**src/rtl/n4_serial_subtractor_ctrl_pkg.sv**
```systemverilog
// n4_serial_subtractor_ctrl_pkg: FSM encoding, nibble width and counter sizing helper.
// Rev 1.0
`default_nettype none
package n4_serial_subtractor_ctrl_pkg;

  localparam int NIB_W = 4;

  typedef enum logic [1:0] {
    ST_IDLE = 2'b00,
    ST_RUN  = 2'b01,
    ST_DONE = 2'b10
  } state_e;

  // Returns the ceiling of log2(n), never less than 1 bit.
  function automatic int clog2_min1(input int n);
    int r;
    r = 0;
    for (int i = 0; i < 31; i++) begin
      if ((1 << i) < n) r = i + 1;
    end
    return (r < 1) ? 1 : r;
  endfunction

endpackage
`default_nettype wire

```
**src/rtl/n4_serial_subtractor_ctrl_if.sv**
```systemverilog
// n4_serial_subtractor_ctrl_if: start/ready/done request bus; zero present with SERIAL_SUB_ZERO_EN.
// Rev 1.0
`default_nettype none
interface n4_serial_subtractor_ctrl_if #(
  parameter int NIBBLES = 4
);
  localparam int W = 4 * NIBBLES;

  logic         start;
  logic [W-1:0] x;
  logic [W-1:0] y;
  logic         bin;
  logic         ready;
  logic [W-1:0] d;
  logic         bout;
  logic         done;
`ifdef SERIAL_SUB_ZERO_EN
  logic         zero;

  modport master (output start, x, y, bin, input ready, d, bout, done, zero);
  modport slave  (input start, x, y, bin, output ready, d, bout, done, zero);
`else
  modport master (output start, x, y, bin, input ready, d, bout, done);
  modport slave  (input start, x, y, bin, output ready, d, bout, done);
`endif

endinterface
`default_nettype wire

```
**src/rtl/n4_b2_subtractor.sv**
```systemverilog
// n4_b2_subtractor: 4-bit base-2 subtractor slice, diff = a - b - bin with borrow out.
// Rev 1.0
`default_nettype none
module n4_b2_subtractor (
  input  logic [3:0] a_i,
  input  logic [3:0] b_i,
  input  logic       bin_i,
  output logic [3:0] diff_o,
  output logic       bout_o
);
  logic [4:0] wide_w;

  // A negative result wraps modulo 32, so bit 4 is exactly the borrow.
  assign wide_w = {1'b0, a_i} - {1'b0, b_i} - {4'b0, bin_i};
  assign diff_o = wide_w[3:0];
  assign bout_o = wide_w[4];

endmodule
`default_nettype wire

```
**src/rtl/n4_serial_subtractor_ctrl.sv**
```systemverilog
// n4_serial_subtractor_ctrl: wide X - Y - bin computed one nibble per clock, LSB first.
// Optional feature macro: SERIAL_SUB_ZERO_EN (adds zero output). Rev 1.0
`default_nettype none
module n4_serial_subtractor_ctrl
  import n4_serial_subtractor_ctrl_pkg::*;
#(
  parameter int NIBBLES = 4
) (
  input  logic                      clk_i,
  input  logic                      rst_i,
  n4_serial_subtractor_ctrl_if.slave bus
);
  localparam int            W    = NIB_W * NIBBLES;
  localparam int            CW   = clog2_min1(NIBBLES);
  localparam logic [CW-1:0] LAST = CW'(NIBBLES - 1);

  state_e           state_q, state_d;
  logic [W-1:0]     xs_q, ys_q, d_q;
  logic [CW-1:0]    cnt_q;
  logic             borrow_q, bout_q;
  logic [NIB_W-1:0] diff_w;
  logic             slice_bout_w;
  logic [W-1:0]     d_shift_w;
  logic             accept_w;
  logic             run_w;

  assign accept_w = (state_q == ST_IDLE) && bus.start;
  assign run_w    = (state_q == ST_RUN);

  n4_b2_subtractor u_slice (
    .a_i    (xs_q[NIB_W-1:0]),
    .b_i    (ys_q[NIB_W-1:0]),
    .bin_i  (borrow_q),
    .diff_o (diff_w),
    .bout_o (slice_bout_w)
  );

  // Each new digit enters at the top so the LSB digit lands at bit 0 after the last step.
  generate
    if (NIBBLES == 1) begin : g_single
      assign d_shift_w = diff_w;
    end else begin : g_multi
      assign d_shift_w = {diff_w, d_q[W-1:NIB_W]};
    end
  endgenerate

  always_ff @(posedge clk_i) begin
    if (rst_i) state_q <= ST_IDLE;
    else       state_q <= state_d;
  end

  always_comb begin
    state_d = state_q;
    unique case (state_q)
      ST_IDLE: if (bus.start) state_d = ST_RUN;
      ST_RUN:  if (cnt_q == LAST) state_d = ST_DONE;
      ST_DONE: state_d = ST_IDLE;
      default: state_d = ST_IDLE;
    endcase
  end

  always_comb begin
    bus.ready = (state_q == ST_IDLE);
    bus.done  = (state_q == ST_DONE);
  end

  always_ff @(posedge clk_i) begin
    if (rst_i) begin
      xs_q     <= '0;
      ys_q     <= '0;
      d_q      <= '0;
      cnt_q    <= '0;
      borrow_q <= 1'b0;
      bout_q   <= 1'b0;
    end else if (accept_w) begin
      xs_q     <= bus.x;
      ys_q     <= bus.y;
      borrow_q <= bus.bin;
      cnt_q    <= '0;
    end else if (run_w) begin
      d_q      <= d_shift_w;
      xs_q     <= xs_q >> NIB_W;
      ys_q     <= ys_q >> NIB_W;
      borrow_q <= slice_bout_w;
      cnt_q    <= cnt_q + CW'(1);
      if (cnt_q == LAST) bout_q <= slice_bout_w;
    end
  end

  assign bus.d    = d_q;
  assign bus.bout = bout_q;

`ifdef SERIAL_SUB_ZERO_EN
  logic zacc_q;

  always_ff @(posedge clk_i) begin
    if (rst_i)         zacc_q <= 1'b0;
    else if (accept_w) zacc_q <= 1'b1;
    else if (run_w)    zacc_q <= zacc_q & (diff_w == '0);
  end

  assign bus.zero = zacc_q;
`endif

endmodule
`default_nettype wire

```
**src/flat_wrapper.sv**
```systemverilog
// flat-port wrapper written by rule: the top's interface ports become plain ports
module n4_serial_subtractor_ctrl_flat import n4_serial_subtractor_ctrl_pkg::*;
#(
  parameter int NIBBLES = 4
)
  (clk_i, rst_i, bus_start, bus_x, bus_y, bus_bin, bus_ready, bus_d, bus_bout, bus_done);
  n4_serial_subtractor_ctrl_if #(.NIBBLES(NIBBLES)) bus_i ();
  input  logic clk_i;
  input  logic rst_i;
  input wire logic [$bits(bus_i.start)-1:0] bus_start;
  input wire logic [$bits(bus_i.x)-1:0] bus_x;
  input wire logic [$bits(bus_i.y)-1:0] bus_y;
  input wire logic [$bits(bus_i.bin)-1:0] bus_bin;
  output wire logic [$bits(bus_i.ready)-1:0] bus_ready;
  output wire logic [$bits(bus_i.d)-1:0] bus_d;
  output wire logic [$bits(bus_i.bout)-1:0] bus_bout;
  output wire logic [$bits(bus_i.done)-1:0] bus_done;
  assign bus_i.start = bus_start;
  assign bus_i.x = bus_x;
  assign bus_i.y = bus_y;
  assign bus_i.bin = bus_bin;
  assign bus_ready = bus_i.ready;
  assign bus_d = bus_i.d;
  assign bus_bout = bus_i.bout;
  assign bus_done = bus_i.done;
  n4_serial_subtractor_ctrl #(.NIBBLES(NIBBLES)) u_core (.clk_i(clk_i), .rst_i(rst_i), .bus(bus_i));
endmodule
```
**config.mk**
```make
export PLATFORM = asap7
export DESIGN_NAME = n4_serial_subtractor_ctrl_flat
export DESIGN_NICKNAME = d
export VERILOG_FILES = /design/src/rtl/n4_serial_subtractor_ctrl_pkg.sv /design/src/rtl/n4_serial_subtractor_ctrl_if.sv /design/src/rtl/n4_b2_subtractor.sv /design/src/rtl/n4_serial_subtractor_ctrl.sv /design/src/flat_wrapper.sv
export SDC_FILE = /design/constraint.sdc
export NUM_CORES = 1
export LEC_CHECK = 0
export ABC_AREA = 1
export ABC_CLOCK_PERIOD_IN_PS = 580
export BUFFER_PORTS_ARGS = -buffer_cell BUFx2_ASAP7_75t_R
export CAP_MARGIN = 20
export CORE_MARGIN = 1
export CORE_UTILIZATION = 40
export CORNER = TC
export CTS_CLUSTER_DIAMETER = 25
export DETAILED_ROUTE_END_ITERATION = 16
export SLEW_MARGIN = 20
export SYNTH_ARGS = -nofsm -noshare
export SYNTH_HDL_FRONTEND = slang
export SYNTH_SLANG_ARGS = --single-unit
```
**constraint.sdc**
```tcl
# times in ps, capacitances in fF
create_clock -name clk_i -period 580 [get_ports clk_i]
set_input_delay 58 -clock clk_i [delete_from_list [all_inputs] [get_ports clk_i]]
set_output_delay 58 -clock clk_i [all_outputs]
set_load 5 [all_outputs]
```
# ---- After elaboration in Yosys (flattened, before gate mapping)
# Index checks and enable logic that the tools add are counted.
dict set report word_totals {
  register_bits 54
  latchBits 0
  ram_bits 0
  rom_bits 0
  inputBits 36
  output_inout_bits 19
  word_cells 32
  mem_count 0
}
dict set report op_classes {
  n_addsub 3
  multipliers 0
  n_div 0
  order_cmp 0
  eq_ne 5
  shift 0
  mux 9
  bitwise_logic 1
  reduce_logical 7
}
# cell count
set ops {}
lappend ops {{2-to-1 mux 16 bit} 4}
lappend ops {{subtractor 4 x 4 -> 5 bit} 1}
lappend ops {{subtractor 5 x 1 -> 5 bit} 1}
lappend ops {{equality test 2 bit (second input constant)} 2}
lappend ops {{2-to-1 mux 2 bit} 2}
lappend ops {{!= test 2 bit (second input constant)} 2}
lappend ops {{case mux 2 bit (2 select lines)} 1}
lappend ops {{AND reduction 2 bit} 2}
lappend ops {{AND reduction 3 bit} 1}
lappend ops {{adder 2 x 1 -> 2 bit (second input constant)} 1}
lappend ops {{equality test 2 x 1 -> 1 bit (second input constant)} 1}
lappend ops {{logical NOT 2 bit} 1}
lappend ops {{2-to-1 mux 1 bit} 2}
lappend ops {{nonzero test 2 bit} 1}
lappend ops {{OR reduction 2 bit} 1}
lappend ops {{logical AND 1 bit} 1}
lappend ops {{inverter 1 bit} 1}

# ---- Depth between registers and ports, before layout
dict set report logic_depth {
  word_depth 4
  mapped_depth 9
  mapped_depth_nobuf 9
}

# ---- Cells and area by module
# A second synthesis with hierarchy kept.
dict set report hier_totals {
  cells_unflattened 343
  hier_area_um2 43.521
}
# mod n_inst cells_each area_each_um2 seq_area_each_um2
set modules_own_cells {}
lappend modules_own_cells {n4_serial_subtractor_ctrl 1 319 40.824 15.746}
lappend modules_own_cells {n4_b2_subtractor 1 24 2.697 0.000}

# ---- Worst setup path before layout
# No wires, ideal clock.
dict set report synth_path {
  path_type {register -> register}
  start {register u_core.ys_q[0]}
  end {register u_core.d_q[14], in the netlist u_core.bus.d[14]}
  setup_time_ps 20.7
  t_arrival_ps 226.7
  required_time_ps 559.3
  path_slack_ps 332.6
  path_stages_with_launch 8
  n_path_buf 0
  synth_period_minus_slack_ps 247.4
  path_cell_list {DFFHQNx1 INVx1 FAx1 INVx1 FAx1 FAx1 AO21x1 AOI21x1}
}
dict set report synth_via {
  elab_chain_len 2
}
# item line
set synth_rtl {}
lappend synth_rtl {{start, declared} n4_serial_subtractor_ctrl.sv:18} ;# logic [W-1:0] xs_q, ys_q, d_q;
lappend synth_rtl {{start signal, assigned} n4_serial_subtractor_ctrl.sv:77} ;# ys_q <= bus.y;
lappend synth_rtl {{start signal, assigned} n4_serial_subtractor_ctrl.sv:83} ;# ys_q <= ys_q >> NIB_W;
lappend synth_rtl {{subtractor 4 x 4 -> 5 bit} n4_b2_subtractor.sv:14} ;# assign wide_w = {1'b0, a_i} - {1'b0, b_i} - {4'b0, bin_i};
lappend synth_rtl {{subtractor 5 x 1 -> 5 bit} n4_b2_subtractor.sv:14}
lappend synth_rtl {{end signal, assigned} n4_serial_subtractor_ctrl.sv:81} ;# d_q <= d_shift_w;
lappend synth_rtl {{end, declared} n4_serial_subtractor_ctrl.sv:18}
# No other way between the ends.
# A chain may end at the register's enable or synchronous reset.

# ---- Final worst setup path
dict set report layout_path {
  start {register u_core.state_q[1]}
  end {register u_core.state_q[0]}
}
dict set report layout_via {
  elab_chain_len 3
  elab_cells_between_ends 6
  classes_between {eq/ne (3); mux (1); reduce/logical (2)}
}
# item line
set layout_rtl {}
lappend layout_rtl {{start, declared} n4_serial_subtractor_ctrl.sv:17} ;# state_e state_q, state_d;
lappend layout_rtl {{start signal, assigned} n4_serial_subtractor_ctrl.sv:49} ;# else state_q <= state_d;
lappend layout_rtl {{equality test 2 x 1 -> 1 bit or logical NOT 2 bit (tied branches)} n4_serial_subtractor_ctrl.sv:54} ;# unique case (state_q)
lappend layout_rtl {{!= test 2 bit (no source line)} --}
lappend layout_rtl {{AND reduction 2 bit (no source line)} --}
# Several ways; a longest one is shown, not always the timed one.

==> results by stage <==
Drt:
- The number of nets still failing antenna checks after routing is 0.
- The routed design uses 273 µm of M3 wire.
- The number of design rule violations left after detail routing is 0.
- In the routed layout, each cell is associated on average with a via count of 5.99.
- In this run, the number of DRC markers left after iteration 0 of detailed routing was 39.
- In the final routing, the length of wire on M2 measures 251 µm.
- The routed wire length is 605 µm.
- Dividing the detail-routed wire length by the instance count gives 1.53 µm.
- The detailed router placed 2,374 vias in this run.
- The routed length on M4 is 53 µm.
- The first detailed-routing pass took 3 iterations.

Floorplan:
- The row count is 35.
- The die boundary height is 11.6 µm.
- The I/O pin total is 55.
- After floorplanning, the core was sized to cover 90.3 µm².
- The x dimension of the die is 11.6 µm.
- The initial cell density of the core is 40.8%.
- The die covers 134 µm².

Layout:
- Leaving out fill and tap cells, the most frequent cells in the layout are 59 x BUFx2, 54 x DFFHQNx1, 51 x INVx1.
- The layout-stage area growth over the synthesis result is 14.8%.
- The commonest non-fill, non-tap cell in the layout is BUFx2.
- The fraction of layout instances using a drive strength above 1 is 31.6%.
- The antenna cell count is 0.
- The final layout contains 364 nets.

Timing:
- The setup TNS after final layout is 0 ps.
- Setup slack on the critical path of the routed design comes to 230 ps.
- The number of max-slew violations in the final report is 0.
- In this run the tightest slew margin relative to its limit is 32.0%.
- Setup repair after global routing left no endpoint under its margin.
- The post-route clock skew is 8.37 ps.
- The minimum clock period after layout is 350 ps.
- The measured slew at the worst slew-check pin is 218 ps.
- The final hold violation count is 0.
- The final critical path takes up 60.3% of the cycle.
- The peak clock frequency supported by timing is 2860 MHz.
- Setup violations remaining at the end of the flow were counted as 0.

Setup path:
- The setup path with the least slack is of type register to register.
- The critical-path maximum fanout is 20.
- STA classifies the critical path startpoint as a register.
- The maximum single-stage delay on the critical path is 118 ps.
- The endpoint kind of the worst setup timing path is a register.
- The worst path required time is 629 ps.
- The slowest stage of the critical path belongs to the cell AND3x1.
- The critical path starts at u_core.state_q[1].
- The signal on the critical path passes through AND3x1 -> BUFx3 -> AO21x1 -> AND2x2.
- STA puts the critical path data arrival time at 399 ps.
- The startpoint identified for the worst register-to-register timing path is u_core.state_q[1].

GRT:
- The number of global-route vias before repair is 2,289.
- For this run the aggregate overflow at the end of global routing stands at 0.
- The first global-routing pass estimated 1010 µm of wire.
- The largest net degree at the start of global routing is 46.
- The aggregate global-route resource usage is 5.66%.

Place:
- The congestion estimate from routability-driven global placement came to 0.520.
- The post-detailed-placement half-perimeter wirelength is 416 µm.
- The count of buffers inserted at the top-level ports is 54.
- The pre-CTS worst setup slack is 232 ps.

Clock network:
- The H-tree generated during clock tree synthesis spans 2 levels.
- After clock tree synthesis, the clock-pin slew on the worst setup and hold paths is 54 ps.
- The clock passes through at most 2 buffers.
- The clock latency at the later pin of the worst-skew pair is 62 ps.
- The number of buffers inserted by post-CTS setup repair is 0.
- The CTS tree is built.
- The CTS sink count is 54.
- The number of hold buffers added after CTS was 0.
- In this run, CTS created clock tree buffers numbering 5.
- The post-CTS resize count is 0.
- The root buffer selected by CTS is BUFx2.

Synth:
- The synthesized cell area is 36.8 µm².
- Among all flip-flop cells after synthesis, the most frequent one is DFFHQNx1.
- Counting flops with an async set or reset pin after synthesis yields a share of 0%.
- In the post-synthesis netlist, the biggest area contributors are DFFHQNx1 43%, AOI22x1 13%, AOI21x1 8.9%, OA21x2 7.8%, NAND2x1 6.6%.
- Summed over all instances, the cell type with the most area after synthesis is DFFHQNx1.
- The number of warning messages in the yosys log is 1.
- The sequential fraction of the synthesis area is 42.7%.
- The number of cells produced by synthesis is 278.
- The netlist uses 22 different library cells.
- The synthesized netlist net count is 317.
- Counting flops and latches in the post-synthesis netlist gives 54.
- The share of the synthesized area in the top cell type is 42.7%.
- The per-instance average area after synthesis is 0.133 µm².

Power:
- VDD sags by at most 0.00130 V.
- For this design the ratio of total power to cell area is 5530 mW/mm².
- Summed over all cells, the static leakage comes to 34.1 nW.

Run status:
- The run finished with clean final reports.

Run:
- The max-cap check violation count is 0.

Min path:
- In this run the most critical hold path is launched from bus_y[13].
- The worst hold path belongs to the class primary input to register.
logic make-up after synthesis:
kind of cell | after synthesis | share of synthesized area, %
fa+ha+maj | 3 | 1.66
compound gates | 95 | 31.3
buf+inv | 71 | 10.8
xor+xnor | 1 | 0.435
simple gates | 54 | 13.1
flops | 54 | 42.7
through the flow:
stage / area (µm²) / std cells / power [mW] / util, % / hold slack (ps)
3_3_place_gp: 41.5 / 388 / 0.184 / 46.0 / 52.8
5_1_grt: 42.3 / 396 / 0.241 / 46.8 / 4.52
4_1_cts: 42.3 / 396 / 0.236 / 46.8 / 5.95
3_5_place_dp: 41.5 / 388 / 0.184 / 46.0 / 53.5
2_1_floorplan: 36.8 / 278 / 0.174 / - / 51.4
6_report: 42.3 / 396 / 0.234 / 46.8 / 7.76
area by class of cell:
class | instances | area, µm²
clock inverter | 2 | 0.190
multi-input combinational | 153 | 17.1
timing repair buffer | 57 | 4.20
tap | 70 | 2.04
inverter | 54 | 2.42
fill | 494 | 48.0
sequential | 54 | 15.7
clock buffer | 6 | 0.569
flip-flops by register name, indices dropped and copies added, names as in the netlist:
signal           cells
u_core.bus.d        16
u_core.xs_q         16
u_core.ys_q         16
u_core.cnt_q         2
u_core.state_q       2
u_core.borrow_q      1
u_core.bus.bout      1
per-layer routing:
| layer | share of wire [%] | vias to the layer above | global-route usage [%] |
|---|---|---|---|
| M3 | 45 | 94 | 10.2 |
| M1 | - | 986 | - |
| M6 | 0 | 0 | 0 |
| M5 | 4.5 | 0 | 2.20 |
| M2 | 41 | 1264 | 13.2 |
| M4 | 8.8 | 30 | 2.34 |
| M7 | 0 | - | 0 |
report_power, final:
| part | internal (mW) | switching (mW) | total [mW] |
|---|---|---|---|
| combinational | 0.0218 | 0.0346 | 0.0564 |
| clock | 0.0182 | 0.0368 | 0.0550 |
| sequential | 0.119 | 0.00310 | 0.122 |
| total | 0.159 | 0.0745 | 0.234 |
synth_stat cells, types with 3 or more instances:
library cell and count:
AND2x2 3, AND3x1 3, AO21x1 4, AOI21x1 28, AOI22x1 33, BUFx2 8, BUFx3 5, DFFHQNx1 54
FAx1 3, INVx1 51, NAND2x1 28, NOR2x1 12, OA21x2 28, OR3x1 5
critical path: cells and delay by family, from the launching register on:
family | cells | cell delay, ps
simple gates | 2 | 138
flops | 1 | 82
buf+inv | 1 | 74
compound gates | 1 | 28
final timing paths:
check                                    endpoint  slack, ps  depth (start not counted)
worst max-delay path            u_core.state_q[0]        230                          4
worst min-delay path              u_core.ys_q[13]          8                          3
worst max register to register  u_core.state_q[0]        230                          4
worst min register to register   u_core.bus.d[14]         51                          1
No activity file was read; power rests on OpenSTA's default activity.
